==> config.mk <==
export PLATFORM = asap7
export DESIGN_NAME = microwave_timer
export DESIGN_NICKNAME = d
export VERILOG_FILES = /design/src/rtl/microwave_pkg.sv /design/src/rtl/mw_tick_gen.sv /design/src/rtl/microwave_timer.sv
export SDC_FILE = /design/constraint.sdc
export NUM_CORES = 1
export LEC_CHECK = 0
export BUFFER_PORTS_ARGS = -buffer_cell BUFx2_ASAP7_75t_R
export CORE_MARGIN = 1.2
export CORE_UTILIZATION = 50
export CORNER = TC
export CTS_CLUSTER_SIZE = 20
export DETAILED_ROUTE_END_ITERATION = 8
export PLACE_DENSITY = 0.79
export SLEW_MARGIN = 20
export SYNTH_ARGS = -nofsm -noshare
export SYNTH_HDL_FRONTEND = slang
export SYNTH_SLANG_ARGS = --single-unit
==> constraint.sdc <==
# times in ps, capacitances in fF
create_clock -name clock_in -period 1150 [get_ports clock_in]
set_clock_uncertainty 10 [all_clocks]
set_input_delay 230 -clock clock_in [delete_from_list [all_inputs] [get_ports clock_in]]
set_output_delay 230 -clock clock_in [all_outputs]
set_load 1 [all_outputs]
==> src/rtl/microwave_pkg.sv <==
// microwave_pkg: state encoding, heater duty table and default presets
// shared by the microwave_timer controller.
package microwave_pkg;

  typedef enum logic [2:0] {
    ST_OFF   = 3'd0,
    ST_IDLE  = 3'd1,
    ST_RUN   = 3'd2,
    ST_PAUSE = 3'd3,
    ST_DONE  = 3'd4
  } state_e;

  localparam int DUTY_WIN = 10;

  // Index 0 sits in the LSBs.
  localparam logic [35:0] DEF_PRESETS =
    {9'd300, 9'd100, 9'd110, 9'd90};

  function automatic logic [3:0] duty_ticks(
    input logic [1:0] lvl
  );
    logic [3:0] n;
    case (lvl)
      2'd0:    n = 4'd10;
      2'd1:    n = 4'd7;
      2'd2:    n = 4'd5;
      default: n = 4'd3;
    endcase
    return n;
  endfunction

endpackage

==> src/rtl/mw_tick_gen.sv <==
// mw_tick_gen: divides the board clock down to a one-cycle tick
// every TICK_DIV cycles, with a synchronous restart.
module mw_tick_gen #(
  parameter int TICK_DIV = 50_000_000
) (
  input  logic clk_i,
  input  logic rst_ni,
  input  logic clr_i,
  output logic tick_o
);

  localparam int CW = (TICK_DIV > 1) ? $clog2(TICK_DIV) : 1;
  localparam logic [CW-1:0] LAST = CW'(TICK_DIV - 1);

  logic [CW-1:0] cnt_q, cnt_d;

  assign tick_o = (cnt_q == LAST);

  always_comb begin
    cnt_d = cnt_q + CW'(1);
    if (clr_i || tick_o) cnt_d = '0;
  end

  always_ff @(posedge clk_i or negedge rst_ni) begin
    if (!rst_ni) cnt_q <= '0;
    else         cnt_q <= cnt_d;
  end

endmodule

==> src/rtl/microwave_timer.sv <==
// microwave_timer: countdown controller with presets, door interlock,
// auto-off and beep. MICROWAVE_POWER_LEVEL_EN adds heater duty cycling.
module microwave_timer
  import microwave_pkg::*;
#(
  parameter int TIME_W      = 9,
  parameter int MAX_TIME    = 320,
  parameter int STEP        = 5,
  parameter int NUM_PRESETS = 4,
  parameter logic [NUM_PRESETS*TIME_W-1:0] PRESET_TIMES = DEF_PRESETS,
  parameter int TICK_DIV    = 50_000_000,
  parameter int AUTO_OFF_S  = 30,
  parameter int BEEP_S      = 3
) (
  input  logic                   clock_in,
  input  logic                   reset_n,
  input  logic                   power_btn,
  input  logic                   start_btn,
  input  logic                   door_closed,
  input  logic [NUM_PRESETS-1:0] preset_req,
  input  logic                   clear_btn,
  input  logic                   inc_btn,
  input  logic                   dec_btn,
  input  logic [1:0]             power_level,
  output logic [TIME_W-1:0]      time_left,
  output logic [2:0]             state_o,
  output logic                   heater_on,
  output logic                   lamp_on,
  output logic [1:0]             turntable_phase,
  output logic                   beep,
  output logic                   display_en
);

  localparam int NB = NUM_PRESETS + 5;
  localparam int IW = $clog2(AUTO_OFF_S + 1);
  localparam int BW = $clog2(BEEP_S + 1);
  localparam logic [IW-1:0] IDLE_LAST = IW'(AUTO_OFF_S - 1);
  localparam logic [BW-1:0] BEEP_LAST = BW'(BEEP_S - 1);
  localparam logic [TIME_W:0] STEP_W = (TIME_W+1)'(STEP);
  localparam logic [TIME_W:0] MAX_W  = (TIME_W+1)'(MAX_TIME);

  state_e state_q, state_d;
  logic [TIME_W-1:0] time_q, time_d, pre_val, inc_val, dec_val;
  logic [TIME_W:0] sum;
  logic [IW-1:0] idle_q, idle_d;
  logic [BW-1:0] bcnt_q, bcnt_d;
  logic [1:0] phase_q, phase_d;
  logic [NB-1:0] btn, btn_q, edge_w;
  logic [NUM_PRESETS-1:0] pre_e;
  logic pwr_e, start_e, clr_e, inc_e, dec_e;
  logic tick, tick_clr, heat_d;
  logic heater_q, lamp_q, disp_q, beep_q;

  assign btn = {preset_req, dec_btn, inc_btn,
                clear_btn, start_btn, power_btn};
  assign edge_w  = btn & ~btn_q;
  assign pwr_e   = edge_w[0];
  assign start_e = edge_w[1];
  assign clr_e   = edge_w[2];
  assign inc_e   = edge_w[3];
  assign dec_e   = edge_w[4];
  assign pre_e   = edge_w[NB-1:5];

  assign tick_clr = (state_d == ST_RUN) && (state_q != ST_RUN);

  mw_tick_gen #(.TICK_DIV(TICK_DIV)) u_tick (
    .clk_i  (clock_in),
    .rst_ni (reset_n),
    .clr_i  (tick_clr),
    .tick_o (tick)
  );

  assign sum     = {1'b0, time_q} + STEP_W;
  assign inc_val = (sum > MAX_W) ? MAX_W[TIME_W-1:0]
                                 : sum[TIME_W-1:0];
  assign dec_val = (time_q > STEP_W[TIME_W-1:0])
                   ? time_q - STEP_W[TIME_W-1:0] : '0;

  // Descending scan so the lowest pressed index wins.
  always_comb begin
    pre_val = '0;
    for (int i = NUM_PRESETS - 1; i >= 0; i--)
      if (pre_e[i]) pre_val = PRESET_TIMES[i*TIME_W +: TIME_W];
  end

  always_comb begin
    state_d = state_q;
    time_d  = time_q;
    idle_d  = '0;
    bcnt_d  = '0;
    phase_d = phase_q;
    unique case (state_q)
      ST_OFF: begin
        time_d = '0;
        if (pwr_e) state_d = ST_IDLE;
      end
      ST_IDLE: begin
        idle_d = idle_q;
        if (clr_e) time_d = '0;
        else if (|pre_e) begin
          if (time_q == '0) time_d = pre_val;
        end
        else if (inc_e) time_d = inc_val;
        else if (dec_e) time_d = dec_val;
        if (|edge_w || !door_closed) idle_d = '0;
        else if (tick) begin
          if (idle_q == IDLE_LAST) begin
            state_d = ST_OFF;
            time_d  = '0;
          end else begin
            idle_d = idle_q + IW'(1);
          end
        end
        if (start_e && door_closed && time_q != '0)
          state_d = ST_RUN;
      end
      ST_RUN: begin
        if (!door_closed || start_e) state_d = ST_PAUSE;
        else if (tick) begin
          phase_d = (phase_q == 2'd2) ? 2'd0 : phase_q + 2'd1;
          if (time_q <= TIME_W'(1)) begin
            time_d  = '0;
            state_d = ST_DONE;
          end else begin
            time_d = time_q - TIME_W'(1);
          end
        end
      end
      ST_PAUSE: begin
        if (clr_e) begin
          state_d = ST_IDLE;
          time_d  = '0;
        end else if (start_e && door_closed) begin
          state_d = ST_RUN;
        end
      end
      ST_DONE: begin
        bcnt_d = bcnt_q;
        if (start_e || !door_closed) state_d = ST_IDLE;
        else if (tick) begin
          if (bcnt_q == BEEP_LAST) state_d = ST_IDLE;
          else bcnt_d = bcnt_q + BW'(1);
        end
      end
      default: state_d = ST_OFF;
    endcase
    // Power overrides everything else.
    if (pwr_e && state_q != ST_OFF) begin
      state_d = ST_OFF;
      time_d  = '0;
    end
  end

`ifdef MICROWAVE_POWER_LEVEL_EN
  logic [3:0] duty_q, duty_d;

  always_comb begin
    duty_d = duty_q;
    if (tick_clr) duty_d = '0;
    else if (state_q == ST_RUN && tick)
      duty_d = (duty_q == 4'(DUTY_WIN - 1)) ? '0 : duty_q + 4'd1;
  end

  always_ff @(posedge clock_in or negedge reset_n) begin
    if (!reset_n) duty_q <= '0;
    else          duty_q <= duty_d;
  end

  assign heat_d = (state_q == ST_RUN) &&
                  (duty_q < duty_ticks(power_level));
`else
  logic unused_pl;
  assign unused_pl = ^power_level;
  assign heat_d = (state_q == ST_RUN);
`endif

  always_ff @(posedge clock_in or negedge reset_n) begin
    if (!reset_n) begin
      state_q  <= ST_OFF;
      time_q   <= '0;
      idle_q   <= '0;
      bcnt_q   <= '0;
      phase_q  <= '0;
      btn_q    <= '0;
      heater_q <= 1'b0;
      lamp_q   <= 1'b0;
      disp_q   <= 1'b0;
      beep_q   <= 1'b0;
    end else begin
      state_q  <= state_d;
      time_q   <= time_d;
      idle_q   <= idle_d;
      bcnt_q   <= bcnt_d;
      phase_q  <= phase_d;
      btn_q    <= btn;
      heater_q <= heat_d;
      lamp_q   <= (state_q != ST_OFF) &&
                  (state_q == ST_RUN || !door_closed);
      disp_q   <= (state_q != ST_OFF);
      beep_q   <= (state_q == ST_DONE);
    end
  end

  assign time_left       = time_q;
  assign state_o         = state_q;
  assign turntable_phase = phase_q;
  assign heater_on       = heater_q;
  assign lamp_on         = lamp_q;
  assign display_en      = disp_q;
  assign beep            = beep_q;

endmodule

Yosys cells after proc, flatten, opt, wreduce, memory -nomap -nowiden

Index checks and enable logic that the tools add are counted.

Add/sub/neg operators: 7
$lt $le $gt $ge: 3
Equality and inequality tests: 18
Multiplexer cells: 45
Bitwise operators: 3
Reductions and logical operators: 21

Operators by type and width:

| kind                                                                             | count |
|---|---|
| 9-bit two-way mux                                                                | 19 |
| 3-bit two-way mux                                                                | 14 |
| 9-bit case mux with 4 select lines                                               | 1 |
| 26-bit by 1-bit adder with 26-bit output, second input constant                  | 1 |
| 26-bit == test, second input constant                                            | 1 |
| 26-bit two-way mux                                                               | 1 |
| 5-bit two-way mux                                                                | 4 |
| 3-bit case mux with 5 select lines                                               | 1 |
| 9-bit by 3-bit adder with 10-bit output, second input constant                   | 1 |
| 10-bit by 9-bit > comparator with 1-bit output, second input constant            | 1 |
| 2-bit two-way mux                                                                | 5 |
| 9-bit AND                                                                        | 1 |
| 3-bit by 2-bit == test with 1-bit output, second input constant                  | 3 |
| 9-bit by 3-bit > comparator with 1-bit output, second input constant             | 1 |
| 9-bit by 1-bit less-or-equal comparator with 1-bit output, second input constant | 1 |
| 9-bit zero test                                                                  | 1 |
| 3-bit by 2-bit inequality test with 1-bit output, second input constant          | 3 |
| 9-bit NOT                                                                        | 1 |
| 9-bit nonzero test                                                               | 1 |
| 9-bit OR reduction                                                               | 1 |
| 9-bit by 1-bit subtractor with 9-bit output, second input constant               | 1 |
| 9-bit by 3-bit subtractor with 9-bit output, second input constant               | 1 |
| 3-bit inequality test, second input constant                                     | 2 |
| 3-bit AND reduction                                                              | 2 |
| other kinds (19)                                                                 | 29 |

Register bits after elaboration: 60
Input bits: 14
Output and inout bits: 18

Longest topological paths before layout

Depth in word-level cells: 14
Gate-level depth with buffers: 9
Mapped depth without buffers: 7

By module

Synthesis repeated with hierarchy kept, for this count alone.

Cells, all modules: 427
Area total of the unflattened synthesis: 58.801 um2

Modules (own cells, without submodules):

| module          | instances | cells each | area each (um2) | seq. area each (um2) |
|---|---|---|---|---|
| microwave_timer | 1         | 283        | 37.514          | 12.889 |
| mw_tick_gen     | 1         | 144        | 21.287          | 9.856 |

Worst setup path before layout

Ideal clock, no wire load.

Path kind: input to register
Start: input preset_req[1]
End: register time_q[6] (netlist: time_left[6])
Setup time: 8.7 ps
Data arrival time: 496.3 ps
Required time: 1131.3 ps
Slack: 635.0 ps
Cell stages on the path: 7
Cells stage by stage: AO222x2 -> AO21x1 -> OR5x1 -> OA21x2 -> AND2x4 -> OA211x2 -> AO221x1

Longest elaborated chain between the ends: 11
Elaborated cells between the ends (all ways): 14

Ends and longest elaborated chain:

| what                                   | line                   | text |
|---|---|---|
| from (decl)                            | microwave_timer.sv:20  | `input logic [NUM_PRESETS-1:0] preset_req,` |
| 9-bit AND (*)                          | microwave_timer.sv:56  | `assign edge_w = btn & ~btn_q;` |
| 9-bit two-way mux (2 in a row)         | microwave_timer.sv:83  | `if (pre_e[i]) pre_val = PRESET_TIMES[i*TIME_W +: TIME_W];` |
| 9-bit two-way mux                      | microwave_timer.sv:101 | `if (time_q == '0) time_d = pre_val;` |
| 9-bit two-way mux                      | microwave_timer.sv:100 | `else if (\|pre_e) begin` |
| 9-bit two-way mux                      | microwave_timer.sv:99  | `if (clr_e) time_d = '0;` |
| 9-bit two-way mux                      | microwave_timer.sv:107 | `if (idle_q == IDLE_LAST) begin` |
| 9-bit two-way mux                      | microwave_timer.sv:106 | `else if (tick) begin` |
| 9-bit two-way mux (*)                  | microwave_timer.sv:105 | `if (\|edge_w \|\| !door_closed) idle_d = '0;` |
| 9-bit case mux with 4 select lines (*) | microwave_timer.sv:92  | `unique case (state_q)` |
| 9-bit two-way mux (*)                  | microwave_timer.sv:148 | `if (pwr_e && state_q != ST_OFF) begin` |
| to (signal assigned)                   | microwave_timer.sv:191 | `time_q <= time_d;` |
| to (decl)                              | microwave_timer.sv:43  | `logic [TIME_W-1:0] time_q, time_d, pre_val, inc_val, dec_val;` |

Every way passes the cells marked *; elsewhere a longest branch is shown, timed or not.
A chain may end at the register's enable or synchronous reset.

Worst setup path after layout

Start: input preset_req[0]
End: register u_tick.cnt_q[9]

Longest elaborated chain between the ends: 11

Ends and longest elaborated chain:

| what                                     | line                   | text |
|---|---|---|
| 9-bit AND                                | microwave_timer.sv:56  |  |
| 9-bit OR reduction                       | microwave_timer.sv:105 |  |
| 1-bit logical OR                         | microwave_timer.sv:105 |  |
| 3-bit two-way mux                        | microwave_timer.sv:105 |  |
| 3-bit two-way mux                        | microwave_timer.sv:114 | `if (start_e && door_closed && time_q != '0)` |
| 3-bit case mux with 5 select lines       | microwave_timer.sv:92  |  |
| 3-bit two-way mux                        | microwave_timer.sv:148 |  |
| 3-bit by 2-bit == test with 1-bit output | microwave_timer.sv:64  | `assign tick_clr = (state_d == ST_RUN) && (state_q != ST_RUN);` |
| 1-bit logical AND                        | microwave_timer.sv:64  |  |
| 1-bit logical OR                         | mw_tick_gen.sv:21      | `if (clr_i \|\| tick_o) cnt_d = '0;` |
| 26-bit two-way mux                       | mw_tick_gen.sv:21      |  |
| via u_tick.cnt_d[9]                      | mw_tick_gen.sv:15      | `logic [CW-1:0] cnt_q, cnt_d;` |
| to (signal assigned)                     | mw_tick_gen.sv:26      | `else cnt_q <= cnt_d;` |
| to (decl)                                | mw_tick_gen.sv:15      |  |

The timed path passes the listed nets, and every way through them passes these cells.

==> results.md <==
- Standard-cell row count: 38
- Max clock buf depth: 2
- Post_cts resized: 0
- Required @ worst endpoint: about 1200 ps
- Total CTS buffers: 9
- # IOs: 32
- Cells after Synth: slightly below 400
- Data arrival, critical path: 552 ps
- Routed Antenna Nets: 0
- Crit path launch type: input port
- Yosys cell types: 33
- Setup Fix Bufs, Post-CTS: 0
- Nets: a little under 500
- Vias in the first global route: 3603
- P_int: ~0.00012 W
- Status: finished clean
- WHS: roughly 58 ps
- Syn-to-layout area delta: 12.84%
- Flop and latch count out of synthesis: 60
- Psw: between 0.00009 and 0.0001 W
- Drt wl/cell: approximately 1.9 um
- R2R Setup Slk: approximately 680 ps
- Clock latency on the worst-skew pair: about 65 ps
- Synth warnings: 1
- # DRC: 0
- WL M2: around 410 um
- Syn_area_per_cell: around 0.14 um2
- Mapped cell area: between 50 and 60 um2
- Post-synthesis sequential area ratio: between 40% and 50%
- Inst Count DP: about 550
- Critical path class: input port to flip-flop
- Largest net degree at the start of global routing: 61
- Die X: 12.86 um
- Non-filler cells, final: ~560
- Worst R2R Start: u_tick.cnt_q[0]
- Chip Height: roughly 13 um
- Reg clk slew, reported paths: approximately 35 ps
- M4 WL post-DR: around 110 um
- Via-to-Cell Ratio: 7.364
- Slowest stage cell, crit path: OR5x1
- Power Density: about 3600 nW/um2
- Worst-case reg-to-reg path depth: 7
- Unrepaired setup endpoints after global routing: no
- Pins Over Slew Limit: 0
- Share of layout cells above drive strength 1: between 20% and 30%
- Slew Limit Headroom: a little under two fifths
- DRT iter0 DRCs: 172
- Setup crit end kind: flip-flop
- CTS tree: done
- Comb pwr share: roughly 50%
- Placed wire-length estimate: ~760 um
- Worst-Margin Slew: between 150 and 200 ps
- Seq pwr share: between 30% and 40%
- Clk sinks: 60
- Critical path's most frequent cell: OA211x2
- Reg2reg end: u_tick.cnt_q[9]
- Routed vias: just over 4000
- Tot GR Track Use: around 7.8%
- GRT overflow: 0
- Die area: roughly 170 um2
- Fin Setup TNS: 0 ps
- Final setup fails: 0
- Diodes inserted: 0
- FMAX: between 1500 and 2000 MHz
- Crit-path leading delay family: compound AO/OA/AOI/OAI gates
- Max Cap Viol: 0
- I/O Buffers: 29
- Period minus WS final: slightly above 500 ps
- Hold path startpoint: u_tick.cnt_q[6]
- Final hold violation count: 0
- Global-route wire length before repair: between 1500 and 2000 um
- Final Cycle Share: around 44%
- VDD IR-drop max: around 1.4 mV
- Hold crit path type: flip-flop to flip-flop
- Hold path endpoint: u_tick.cnt_q[6]
- Sw frac: 44.39%
- M3 WL: 506 um
- Worst hold stages: 2
- Clk pwr share: between 15 and 20%
- Worst-path cell chain: BUFx2 > AO222x2 > AO21x1 > OR5x1 > OAI21x1 > OA211x2 > NAND2x2 > OA211x2
- Levels on crit path: 8
- Placer Congestion: around 0.56
- H-tree depth: 3
- Initial core utilization: just over 50%
- Worst path buffer plus inverter count: 1
- Hold buffer count at cts: 0
- Crit path largest cell delay: between 50 and 60 ps
- WL final: 1058 um
- Root Buffer: BUFx2
- Core footprint: roughly 110 um2
- DRT Pass-1 Iters: 3
- Lkg Pwr: 42.72 nW
- Worst-path fanout max: 26
## sequential cells by signal, summed over array words and instances (netlist names)
| register | cells |
|---|---|
| idle_q | 5 |
| turntable_phase | 2 |
| heater_on | 1 |
| display_en | 1 |
| u_tick.cnt_q | 26 |
| time_left | 9 |
| btn_q | 9 |
| lamp_on | 1 |
| bcnt_q | 2 |
| state_o | 3 |
| beep | 1 |
## cells in the mapped netlist
cell,number,area share [%]
AND2x2,22,3.5
AND2x4,1,0.27
AND3x1,36,5.8
AND4x1,18,3.4
AO21x1,24,3.8
AO221x1,6,1.6
AO222x2,1,0.32
AO22x1,1,0.24
AO31x2,1,0.43
AO32x1,3,0.64
AO33x2,1,0.27
AOI211x1,1,0.32
AOI21x1,12,2.6
BUFx2,14,1.9
BUFx3,1,0.16
BUFx6f,2,0.53
DFFASRHQNx1,60,42
INVx1,36,2.9
NAND2x1,29,4.6
NAND2x2,1,0.27
NAND3x1,1,0.29
NOR2x1,14,2.2
OA211x2,12,2.6
OA21x2,16,3.0
OAI21x1,13,2.8
OAI22x1,1,0.27
OR2x2,11,1.8
OR3x1,24,3.8
OR4x1,12,2.2
OR5x1,6,1.3
TIEHIx1,1,0.080
XNOR2x2,10,2.9
XOR2x2,6,1.8
## worst min-delay path: stages, from the launching register on
cell         delay (ps)
DFFASRHQNx1          62
NAND2x1              10
AND3x1               16
## cell usage in the layout, fill, tap and decap left out, types with 13 or more instances in the layout
cell,count
AO21x1,24
AND2x2,22
AND3x1,36
NOR2x1,14
BUFx2,38
NAND2x1,29
INVx1,36
OA21x2,16
OR3x1,24
AND4x1,18
OAI21x1,13
TIEHIx1,60
DFFASRHQNx1,60
## worst max path at each step
stage                             start  slack, ps               end
after detailed placement  preset_req[0]        585  u_tick.cnt_q[18]
final                     preset_req[0]        645   u_tick.cnt_q[9]
after global placement    preset_req[0]        588   u_tick.cnt_q[9]
after CTS                 preset_req[0]        654   u_tick.cnt_q[9]
after floorplan           preset_req[1]        635      time_left[6]
after global routing      preset_req[0]        644   u_tick.cnt_q[9]
## power by group through the flow
stage | clock network [W] | registers [W] | logic [W]
2_1_floorplan | 0 | 0.0000637 | 0.000104
3_3_place_gp | 0 | 0.0000724 | 0.000110
3_5_place_dp | 0 | 0.0000727 | 0.000111
4_1_cts | 0.0000414 | 0.0000711 | 0.000111
5_1_grt | 0.0000434 | 0.0000723 | 0.000116
6_report | 0.0000407 | 0.0000716 | 0.000111
## area by class of cell
class	count	area, um2
clock buffers	10	0.8602
clock inverters	6	0.5686
fillers	585	44.63
inverters	36	1.575
multi-input cells	283	28.96
flip-flops and latches	60	22.74
well taps	76	2.216
tie cells	60	2.624
repair buffers	30	2.202
## logic make-up after synthesis
group	share of synthesized area (%)
AOI/OAI and AO/OA	18.78
xor gates and xnor gates	4.690
buffers and inverters	5.436
DFF	41.57
other	0.07994
and+or+nand+nor	29.44
## stage by stage
stage	area [um2]	utilization [%]	setup slack (ps)	total power [W]
global placement	60.32	56.70	588.3	0.0001821
CTS	61.75	58.05	653.8	0.0002234
finish	61.75	58.05	645.2	0.0002236
detailed placement	60.32	56.70	584.9	0.0001835
global route	61.75	58.05	643.7	0.0002321
floorplan	57.30	-	635.0	0.0001674
## routing by layer
layer	GRT usage, %	up-vias	share of wire, %
M7	0	-	0
M6	0	0	0
M5	2.803	0	2.6
M4	1.709	32	10
M3	14.76	259	48
M2	19.18	2323	39
M1	-	1517	-
No activity file was read; power rests on OpenSTA's default activity.
